File: src/rtl/axi_channel_arbiter.sv
// axi_channel_arbiter
// Packet-locked round-robin arbiter that lets four ADC sample streams
// (ch00, ch01, ch20, ch21) share one downstream weighting stage. Whole
// tlast-delimited packets are forwarded through a single registered output
// slice. Each beat is tagged with its source channel on m_axis_tid.
//
// Optional feature: define AXI_ARB_TIMEOUT_EN to abandon a granted packet
// after TIMEOUT_CYCLES consecutive cycles without a valid beat from the
// granted source. When the macro is not defined, the grant is held until
// tlast arrives and timeout_err is tied low.

module axi_channel_arbiter #(
  parameter int DATA_WIDTH     = 128,
  parameter int TIMEOUT_CYCLES = 256
) (
  input  logic                  clock,
  input  logic                  reset,
  input  logic [3:0]            ch_enable,

  input  logic [DATA_WIDTH-1:0] s00_axis_tdata,
  input  logic                  s00_axis_tvalid,
  input  logic                  s00_axis_tlast,
  output logic                  s00_axis_tready,

  input  logic [DATA_WIDTH-1:0] s01_axis_tdata,
  input  logic                  s01_axis_tvalid,
  input  logic                  s01_axis_tlast,
  output logic                  s01_axis_tready,

  input  logic [DATA_WIDTH-1:0] s20_axis_tdata,
  input  logic                  s20_axis_tvalid,
  input  logic                  s20_axis_tlast,
  output logic                  s20_axis_tready,

  input  logic [DATA_WIDTH-1:0] s21_axis_tdata,
  input  logic                  s21_axis_tvalid,
  input  logic                  s21_axis_tlast,
  output logic                  s21_axis_tready,

  output logic [DATA_WIDTH-1:0] m_axis_tdata,
  output logic                  m_axis_tvalid,
  output logic                  m_axis_tlast,
  output logic [1:0]            m_axis_tid,
  input  logic                  m_axis_tready,

  output logic                  timeout_err
);

  typedef enum logic {
    IDLE = 1'b0,
    BUSY = 1'b1
  } state_t;

  state_t                state;
  logic [1:0]            grant;
  logic [1:0]            rr_ptr;

  // Channel index order matches m_axis_tid: 0=ch00, 1=ch01, 2=ch20, 3=ch21.
  logic [3:0]            in_valid;
  logic [3:0]            in_last;
  logic [DATA_WIDTH-1:0] in_data [4];
  logic [3:0]            request;

  logic                  win_found;
  logic [1:0]            win_idx;

  logic                  sel_valid;
  logic                  sel_last;
  logic [DATA_WIDTH-1:0] sel_data;
  logic                  slice_free;
  logic                  busy;
  logic                  accept;

  assign in_valid   = {s21_axis_tvalid, s20_axis_tvalid, s01_axis_tvalid, s00_axis_tvalid};
  assign in_last    = {s21_axis_tlast,  s20_axis_tlast,  s01_axis_tlast,  s00_axis_tlast};
  assign in_data[0] = s00_axis_tdata;
  assign in_data[1] = s01_axis_tdata;
  assign in_data[2] = s20_axis_tdata;
  assign in_data[3] = s21_axis_tdata;

  // Enable only gates new grants; a granted packet runs to completion.
  assign request = in_valid & ch_enable;

  // Round-robin search starting at rr_ptr; scanning offsets high to low lets
  // the smallest offset (closest to rr_ptr) win.
  always_comb begin
    win_found = 1'b0;
    win_idx   = rr_ptr;
    for (int k = 3; k >= 0; k--) begin
      if (request[rr_ptr + 2'(k)]) begin
        win_found = 1'b1;
        win_idx   = rr_ptr + 2'(k);
      end
    end
  end

  assign sel_valid  = in_valid[grant];
  assign sel_last   = in_last[grant];
  assign sel_data   = in_data[grant];
  assign busy       = (state == BUSY);
  assign slice_free = !m_axis_tvalid || m_axis_tready;
  assign accept     = busy && sel_valid && slice_free;

  // Only the granted channel sees ready, and only when the slice can take a beat.
  assign s00_axis_tready = busy && slice_free && (grant == 2'd0);
  assign s01_axis_tready = busy && slice_free && (grant == 2'd1);
  assign s20_axis_tready = busy && slice_free && (grant == 2'd2);
  assign s21_axis_tready = busy && slice_free && (grant == 2'd3);

`ifdef AXI_ARB_TIMEOUT_EN
  localparam int STALL_W = $clog2(TIMEOUT_CYCLES + 1);
  logic [STALL_W-1:0] stall_cnt;

  // Arbitration FSM, output slice and stall watchdog in one registered block.
  always_ff @(posedge clock) begin
    if (reset) begin
      state         <= IDLE;
      grant         <= 2'd0;
      rr_ptr        <= 2'd0;
      m_axis_tdata  <= '0;
      m_axis_tvalid <= 1'b0;
      m_axis_tlast  <= 1'b0;
      m_axis_tid    <= 2'd0;
      stall_cnt     <= '0;
      timeout_err   <= 1'b0;
    end else begin
      timeout_err <= 1'b0;

      if (accept) begin
        m_axis_tdata  <= sel_data;
        m_axis_tlast  <= sel_last;
        m_axis_tid    <= grant;
        m_axis_tvalid <= 1'b1;
      end else if (m_axis_tvalid && m_axis_tready) begin
        m_axis_tvalid <= 1'b0;
      end

      case (state)
        IDLE: begin
          if (win_found) begin
            grant     <= win_idx;
            stall_cnt <= '0;
            state     <= BUSY;
          end
        end
        BUSY: begin
          if (accept) begin
            stall_cnt <= '0;
            if (sel_last) begin
              state  <= IDLE;
              rr_ptr <= grant + 2'd1;
            end
          end else if (!sel_valid) begin
            // The slice is left alone on abandonment; no tlast is invented.
            if (stall_cnt == STALL_W'(TIMEOUT_CYCLES - 1)) begin
              stall_cnt   <= '0;
              state       <= IDLE;
              rr_ptr      <= grant + 2'd1;
              timeout_err <= 1'b1;
            end else begin
              stall_cnt <= stall_cnt + 1'b1;
            end
          end
        end
        default: state <= IDLE;
      endcase
    end
  end
`else
  assign timeout_err = 1'b0;

  // Arbitration FSM and output slice in one registered block.
  always_ff @(posedge clock) begin
    if (reset) begin
      state         <= IDLE;
      grant         <= 2'd0;
      rr_ptr        <= 2'd0;
      m_axis_tdata  <= '0;
      m_axis_tvalid <= 1'b0;
      m_axis_tlast  <= 1'b0;
      m_axis_tid    <= 2'd0;
    end else begin
      if (accept) begin
        m_axis_tdata  <= sel_data;
        m_axis_tlast  <= sel_last;
        m_axis_tid    <= grant;
        m_axis_tvalid <= 1'b1;
      end else if (m_axis_tvalid && m_axis_tready) begin
        m_axis_tvalid <= 1'b0;
      end

      case (state)
        IDLE: begin
          if (win_found) begin
            grant <= win_idx;
            state <= BUSY;
          end
        end
        BUSY: begin
          if (accept && sel_last) begin
            state  <= IDLE;
            rr_ptr <= grant + 2'd1;
          end
        end
        default: state <= IDLE;
      endcase
    end
  end
`endif

endmodule

File: config.mk
export PLATFORM = ihp-sg13g2
export DESIGN_NAME = axi_channel_arbiter
export DESIGN_NICKNAME = d
export VERILOG_FILES = /design/src/rtl/axi_channel_arbiter.sv
export SDC_FILE = /design/constraint.sdc
export NUM_CORES = 1
export LEC_CHECK = 0
export CAP_MARGIN = 30
export CORE_ASPECT_RATIO = 2
export CORE_MARGIN = 20
export CORE_UTILIZATION = 35
export DETAILED_ROUTE_END_ITERATION = 8
export DONT_BUFFER_PORTS = 1
export SKIP_CTS_REPAIR_TIMING = 1
export SLEW_MARGIN = 20
export SYNTH_ARGS = -nofsm -noshare
export SYNTH_HDL_FRONTEND = slang
export SYNTH_SLANG_ARGS = --single-unit
File: constraint.sdc
create_clock -name clock -period 1.15 [get_ports clock]
set_input_delay 0.0575 -clock clock [delete_from_list [all_inputs] [get_ports clock]]
set_output_delay 0.0575 -clock clock [all_outputs]
set_load 0.01 [all_outputs]
==> results of run 1 <==
## per-stage QoR
| step | std cells | utilization [%] | hold WS, ns | power (mW) | cell area (sq um) |
|---|---|---|---|---|---|
| 6_report | 1063 | 44.5 | -0.177 | 18.3 | 22700 |
| 5_1_grt | 1063 | 44.5 | -0.210 | 18.9 | 22700 |
| 4_1_cts | 1013 | 43.1 | -0.137 | 18.2 | 21900 |
| 3_5_place_dp | 955 | 38.6 | 0.205 | 9.82 | 19700 |
| 3_3_place_gp | 955 | 38.6 | 0.196 | 9.80 | 19700 |
| 2_1_floorplan | 924 | - | 0.232 | 9.33 | 19100 |
## worst min path at each step
stage | end | slack [ns] | depth (start not counted)
after global routing | m_axis_tdata[101] | -0.21 | 1
after floorplan | m_axis_tdata[127] | 0.23 | 0
after CTS | m_axis_tdata[99] | -0.14 | 1
final | m_axis_tdata[101] | -0.18 | 1
after detailed placement | m_axis_tdata[101] | 0.21 | 1
after global placement | m_axis_tdata[101] | 0.20 | 1
## power groups by stage
stage               registers [mW]  logic (mW)  clock network, mW
global placement              7.25        2.55                  0
CTS                           7.22        2.57               8.44
global route                  7.24        2.91               8.70
floorplan                     7.13        2.20                  0
detailed placement            7.26        2.56                  0
finish                        7.20        2.74               8.34
## state kept, by name (all words and copies together), names as in the netlist
name and count:
m_axis_tdata 128, grant 2, m_axis_tid 2, rr_ptr 2, busy 1, m_axis_tlast 1, m_axis_tvalid 1
## logic make-up (layout without fill, tap and decap cells)
| family | count (synthesis) | after routing |
|---|---|---|
| other | 2 | 138 |
| muxes | 133 | 133 |
| AOI/OAI and AO/OA | 148 | 148 |
| DFF | 137 | 137 |
| xor gates and xnor gates | 1 | 1 |
| buffers and inverters | 84 | 223 |
| and+or+nand+nor | 283 | 283 |
## synth_stat cells, types with 2 or more instances
library cell and count:
nand2_2 190, dfrbpq_1 137, mux4_1 130, a21oi_2 100
nand2_1 74, a21oi_1 37, buf_1 34, buf_16 23
buf_2 14, buf_8 6, nor2_1 5, a221oi_1 4
buf_4 4, o21ai_1 4, and2_1 3, inv_1 3
mux2_1 3, a22oi_1 2, nand3_1 2, nand3b_1 2
nor3_1 2
## final cells by class
| type | count | area, sq um | share of cell area [%] |
|---|---|---|---|
| Multi-Input combinational cell | 565 | 9790 | 43.2 |
| Sequential cell | 137 | 6720 | 29.6 |
| Timing Repair Buffer | 162 | 2870 | 12.7 |
| Clock buffer | 49 | 2220 | 9.81 |
| Tie cell | 138 | 1000 | 4.42 |
| Clock inverter | 9 | 49.0 | 0.216 |
| Inverter | 3 | 16.3 | 0.0720 |
## per-layer routing
layer	vias to the layer above	GRT usage [%]
Metal1	3555	-
Metal2	3159	18.4
Metal3	69	15.3
Metal4	0	0.220
Metal5	-	0
==> flow_summary.yaml, run 1 <==
sta:
  rsz0062_at_grt: "true"
  slew_violations: 0
  clock_skew_ns: 0.0148
  maxSlewHeadroom_pct: 87.6
  min_period_ns: 1.49
  drv_fanout: 1
  fin_crit_sh_pct: 130
  setup_ws_ns: -0.342
  final-hold-violation-count: 87
  worstMarginPinSlew_ns: 0.311
  setup-tns-final_ns: -27.74
  timing.hold.ws_ns: -0.177
  fmax_ghz: 0.670
  final-setup-viol-count: 138
die:
  pin_count: 664
  tap-cell-count: 0
  rows: 84
  dieArea_sq_um: 72600
  die_y_um: 361
  die_x_um: 201
  start_util_pct: 35.5
  core_area_sq_um: 50900
power:
  p_sw_mw: 3.52
  switching_share_pct: 19.3
  p_leak_nw: 1970
  intPower_mw: 14.8
  power_density_nw_per_um2: 806
  pwr-share-comb_pct: 15.0
  max-vdd-ir-drop_mv: 16.2
  power_frac_clock_pct: 45.6
  power_frac_seq_pct: 39.4
synth:
  synth_ff_type: "dfrbpq_1"
  synthXorXnorAreaFrac_pct: 0.0803
  synth_area_leaders: "dfrbpq_1, mux4_1, nand2_2"
  yosysTopAreaCell: "dfrbpq_1"
  synth_comb_area_leader: "multiplexers"
  synthMuxAreaShare_pct: 27.7
  synthSimpleGateAreaFrac_pct: 15.4
  synth_seq_cells: 137
  yosysTopAreaCellShare_pct: 37.1
  synth.yosys.seq_area_share_pct: 37.1
  yosys_warnings: 1
  synth.avg_cell_area_sq_um: 23.0
  synthesis.area_sq_um: 18100
  ys_types: 30
  netlist_instances: 788
  synth_compound_area_share_pct: 10.6
min_path:
  hold_path_class: "in2reg"
  hp-start: "reset"
worst_setup_path:
  cpPeakStageDelay_ns: 0.21
  crit_start: "grant[1]"
  cp.required_ns: 1.31
  ff2ff_path_depth: 14
  cp-start-kind: "register"
  reg2reg_slack_ns: -0.34
  crit_chain: "buf_16, buf_16, buf_16, buf_16, buf_16, buf_16, buf_16, buf_16, buf_16, buf_16, buf_16, mux4_1, nand2_2, a21oi_2"
  end_kind: "register"
  endpoint: "m_axis_tdata[67]"
  critPathArrivalTime_ns: 1.65
  crit_buf_inv: 11
  r2r_start: "grant[1]"
  cp_top_family: "buffers and inverters"
  crit_path_max_fanout: 8
  worst_path_max_delay_cell: "dfrbpq_2"
  worstSetupPathType: "reg2reg"
  cp.depth: 14
  r2r-end: "m_axis_tdata[67]"
  crit_path_frequent_cell: "buf_16"
global_routing:
  grt_pass1_vias: 7296
  grt_first_pass_wirelength_mm: 65.7
  globalRouteOverflowTotal: 0
  grt_max_degree: 139
  antenna_found_initial: 0
  grtUsageTotal_pct: 8.43
routing:
  wl_metal3_mm: 25.2
  wl_mm: 48.5
  detail_route.vias_per_cell: 6.38
  wl_metal4_um: 557
  wl_per_cell_um: 45.6
  dr.max_layer_used: "Metal4"
  dr.pass1.iters: 6
  dr_total_vias: 6783
  first_iter_violations: 266
  drc: 0
  ant_nets: 0
  drt-metal2-wl_mm: 22.7
final_layout:
  syn_to_final_growth_pct: 25.3
  drive_above_1_share_pct: 42.9
  final_nets: 1583
  final_cell_mix: "nand2_2, tiehi, dfrbpq_1, mux4_1, a21oi_2"
  antennaDiodeCount: 0
  final_common_cell: "nand2_2"
  fill_cells: 2870
placed_design:
  hpwl_mm: 40.6
  post-place-ws_ns: -0.886
  port_buffers: 0
  gp_congestion: 0.680
outcome:
  violations: "hold timing, fanout limit, setup timing"
  outcome: "finished with violations"
cts:
  cts_tree: "built"
  cts_buffer_depth: 3
  cts_root_buf: "buf_16"
  clk_pin_slew_ns: 0.02
  cts_buffers: 49
  htree_levels: 5
  cts_num_sinks: 137
  clk_latency_ns: 0.30
flow_run:
  maxCapViolations: 0
(Power assumes the default switching activity.)
==> run 2, diff against run 1 <==
- clock period: 1.15 -> 1.3 ns (I/O delays scaled with it)
==> flow_summary.yaml, run 2 (synthesis results as in run 1) <==
routing:
  ant_nets: 0
  drc: 0
  first_iter_violations: 348
  dr.pass1.iters: 4
  dr_total_vias: 6822
  wl_mm: 49.2
  wl_per_cell_um: 45.5
  detail_route.vias_per_cell: 6.30
worst_setup_path:
  worstSetupPathType: "reg2reg"
  r2r-end: "m_axis_tdata[49]"
  critPathArrivalTime_ns: 1.63
  reg2reg_slack_ns: -0.17
  crit_path_max_fanout: 8
  ff2ff_path_depth: 14
  cp-start-kind: "register"
  cp.required_ns: 1.47
  r2r_start: "grant[1]"
  end_kind: "register"
outcome:
  violations: "hold timing, fanout limit, setup timing"
  outcome: "finished with violations"
power:
  power_density_nw_per_um2: 695
  p_leak_nw: 1950
  max-vdd-ir-drop_mv: 12.5
global_routing:
  grt_max_degree: 139
  metal4_usage_pct: 0.0475
  grtUsagemetal2_pct: 18.7
  grt_pass1_vias: 7248
  grtUsageTotal_pct: 8.45
  antenna_found_initial: 0
  grt.busiest_layer: "Metal2"
  grt_first_pass_wirelength_mm: 65.6
  gr-usage-metal3_pct: 15.3
  globalRouteOverflowTotal: 0
min_path:
  hp-start: "reset"
  holdPathStages: 1
  hold_path_class: "in2reg"
  whs_endpoint: "m_axis_tdata[101]"
final_layout:
  final_cell_mix: "nand2_2, tiehi, dfrbpq_1, mux4_1, a21oi_2"
  largest_register: "m_axis_tdata"
  final_core_util_pct: 46.5
  design_area_sq_um: 23700
  multiInputGateArea_sq_um: 9840
  seqCellArea_sq_um: 6720
  fill_cells: 2743
  largest_reg_flops: 128
  final_nets: 1602
  syn_to_final_growth_pct: 30.8
  antennaDiodeCount: 0
  drive_above_1_share_pct: 44.3
  final_common_cell: "nand2_2"
die:
  die_y_um: 361
  die_x_um: 201
  core_area_sq_um: 50900
  tap-cell-count: 0
  rows: 84
  start_util_pct: 35.5
  pin_count: 664
  dieArea_sq_um: 72600
sta:
  setup_ws_ns: -0.169
  final-hold-violation-count: 137
  worstMarginPinSlew_ns: 0.266
  setup-tns-final_ns: -5.03
  fin_crit_sh_pct: 113
  slew_violations: 0
  rsz0062_at_grt: "true"
  clock_skew_ns: 0.00568
  fmax_ghz: 0.681
  timing.hold.ws_ns: -0.160
  maxSlewHeadroom_pct: 89.4
  min_period_ns: 1.47
  drv_fanout: 1
  final-setup-viol-count: 82
cts:
  cts_tree: "built"
  cts_buffers: 49
  clk_pin_slew_ns: 0.02
  cts_root_buf: "buf_16"
  cts_num_sinks: 137
  cts_buffer_depth: 3
  clk_latency_ns: 0.29
  htree_levels: 5
placed_design:
  port_buffers: 0
  gp_congestion: 0.679
  dpl_cell_area_sq_um: 19300
  hpwl_mm: 40.5
flow_run:
  maxCapViolations: 0
run 2: worst max-delay path: stages (launching register included):
cell and delay [ns]:
dfrbpq_2 0.21, buf_16 0.09, buf_16 0.07, buf_16 0.07
buf_16 0.07, buf_16 0.07, buf_16 0.07, buf_16 0.07
buf_16 0.07, buf_16 0.07, buf_16 0.07, buf_16 0.08
mux4_1 0.20, nand2_2 0.06, a21oi_2 0.06
run 2: power breakdown:
group / switching (mW) / internal (mW)
clock network: 1.89 / 5.47
registers: 0.253 / 6.12
logic: 1.02 / 1.68
total: 3.15 / 13.3
run 2: area by class of cell:
class / instances / area share (%)
clock buffers: 49 / 9.40
clock inverters: 9 / 0.207
inverters: 3 / 0.0690
multi-input cells: 565 / 41.6
flip-flops and latches: 137 / 28.4
tie cells: 138 / 4.23
repair buffers: 181 / 16.1
run 2: worst max-delay path by stage:
stage / start / end / slack, ns / cells past startpoint
after floorplan: grant[0] / m_axis_tdata[107] / 0.21 / 8
after global placement: grant[1] / m_axis_tdata[47] / -0.72 / 7
after detailed placement: grant[1] / m_axis_tdata[46] / -0.79 / 7
after CTS: grant[1] / m_axis_tdata[46] / -0.78 / 7
after global routing: grant[1] / m_axis_tdata[42] / -0.24 / 14
final: grant[1] / m_axis_tdata[49] / -0.17 / 14
run 2: layer usage:
| metal | wire (um) | up-vias |
|---|---|---|
| Metal1 | - | 3585 |
| Metal2 | 23400 | 3155 |
| Metal3 | 25400 | 80 |
| Metal4 | 466 | 2 |
| Metal5 | 7 | - |
run 2: per-stage QoR:
| step | power (mW) | hold slack [ns] | cells | worst slack [ns] |
|---|---|---|---|---|
| floorplan | 8.25 | 0.239 | 924 | 0.210 |
| global route | 16.9 | -0.162 | 1082 | -0.237 |
| finish | 16.4 | -0.160 | 1082 | -0.169 |
| global placement | 8.57 | 0.202 | 943 | -0.720 |
| detailed placement | 8.58 | 0.204 | 944 | -0.793 |
| CTS | 16.0 | -0.133 | 1002 | -0.782 |
==> run 3, diff against run 2 <==
- CELL_PAD_IN_SITES_DETAIL_PLACEMENT: default -> 0
- CELL_PAD_IN_SITES_GLOBAL_PLACEMENT: default -> 1
- PLACE_DENSITY_LB_ADDON: default -> 0.1
==> flow_summary.yaml, run 3 (synthesis results as in run 1) <==
worst_setup_path:
  r2r-end: "m_axis_tdata[53]"
  reg2reg_slack_ns: 0.03
  crit_path_max_fanout: 7
  end_kind: "register"
  worstSetupPathType: "reg2reg"
  cp.required_ns: 1.48
  cp-start-kind: "register"
  critPathArrivalTime_ns: 1.45
  ff2ff_path_depth: 7
  r2r_start: "grant[0]"
die:
  rows: 84
  start_util_pct: 35.5
  tap-cell-count: 0
  dieArea_sq_um: 72600
  die_y_um: 361
  pin_count: 664
  die_x_um: 201
  core_area_sq_um: 50900
final_layout:
  largest_reg_flops: 128
  final_common_cell: "nand2_2"
  final_cell_mix: "nand2_2, tiehi, dfrbpq_1, mux4_1, a21oi_2"
  largest_register: "m_axis_tdata"
  syn_to_final_growth_pct: 19.6
  drive_above_1_share_pct: 42.0
  final_nets: 1525
  antennaDiodeCount: 0
  design_area_sq_um: 21600
outcome:
  outcome: "finished with violations"
  violations: "hold timing, fanout limit"
sta:
  setup_ws_ns: 0.0348
  rsz0062_at_grt: "false"
  final-setup-viol-count: 0
  clock_skew_ns: 0.0238
  timing.hold.ws_ns: -0.158
  min_period_ns: 1.27
  slew_violations: 0
  fmax_ghz: 0.790
  worstMarginPinSlew_ns: 0.237
  drv_fanout: 1
  fin_crit_sh_pct: 97.3
  final-hold-violation-count: 136
  maxSlewHeadroom_pct: 90.5
  setup-tns-final_ns: 0
routing:
  ant_nets: 0
  dr_total_vias: 6298
  wl_mm: 46.9
  detail_route.vias_per_cell: 6.27
  drc: 0
  first_iter_violations: 234
  wl_per_cell_um: 46.7
  dr.pass1.iters: 4
min_path:
  whs_endpoint: "m_axis_tdata[34]"
  hp-start: "reset"
  holdPathStages: 1
  hold_path_class: "in2reg"
cts:
  htree_levels: 5
  cts_num_sinks: 137
  cts_buffers: 49
  clk_latency_ns: 0.30
  cts_tree: "built"
  clk_pin_slew_ns: 0.02
  cts_root_buf: "buf_16"
  cts_buffer_depth: 3
global_routing:
  grtUsageTotal_pct: 8.26
  globalRouteOverflowTotal: 0
  antenna_found_initial: 0
  grt_first_pass_wirelength_mm: 63.9
  grt_max_degree: 139
  grt_pass1_vias: 7199
power:
  power_density_nw_per_um2: 735
  p_leak_nw: 2000
  max-vdd-ir-drop_mv: 9.37
placed_design:
  post-place-ws_ns: -0.158
  gp_congestion: 0.648
  dpl_cell_area_sq_um: 19200
  port_buffers: 0
  hpwl_mm: 39.8
flow_run:
  maxCapViolations: 0
## run 3: cell type report
cell class / instances / area, sq um
fillers: 3010 / 29300
multi-input cells: 565 / 9730
flip-flops and latches: 137 / 6720
clock buffers: 49 / 2220
repair buffers: 104 / 1890
tie cells: 138 / 1000
clock inverters: 9 / 49.0
inverters: 3 / 16.3
## run 3: power by group
| part | internal, mW | switching [mW] |
|---|---|---|
| combinational | 1.26 | 0.908 |
| clock | 5.47 | 1.88 |
| sequential | 6.12 | 0.246 |
| total | 12.9 | 3.04 |
## run 3: worst max-delay path by stage
stage,cells after the start,endpoint,startpoint
3_3_place_gp,7,m_axis_tdata[68],grant[1]
3_5_place_dp,7,m_axis_tdata[23],grant[0]
4_1_cts,7,m_axis_tdata[23],grant[0]
6_report,7,m_axis_tdata[53],grant[0]
5_1_grt,7,m_axis_tdata[109],grant[0]
2_1_floorplan,8,m_axis_tdata[107],grant[0]
## run 3: worst max-delay path: stages (launching register included)
cell	delay [ns]
dfrbpq_2	0.22
mux4_1	0.29
nand3_1	0.10
buf_4	0.15
buf_1	0.09
buf_2	0.15
nand2_1	0.08
a21oi_1	0.07
## run 3: metrics by stage
| step | hold slack [ns] | power [mW] | utilization [%] | std cells |
|---|---|---|---|---|
| 3_5_place_dp | 0.215 | 8.56 | 37.7 | 943 |
| 6_report | -0.158 | 15.9 | 42.5 | 1005 |
| 2_1_floorplan | 0.239 | 8.25 | - | 924 |
| 5_1_grt | -0.181 | 16.4 | 42.5 | 1005 |
| 3_3_place_gp | 0.223 | 8.54 | 37.7 | 942 |
| 4_1_cts | -0.0984 | 16.0 | 42.1 | 1001 |
## run 3: routing by layer
layer	vias to the layer above	wire length (um)	global-route usage, %
Metal5	-	0	0
Metal4	0	154	0.0653
Metal3	26	26100	15.9
Metal2	2832	20700	17.0
Metal1	3440	-	-
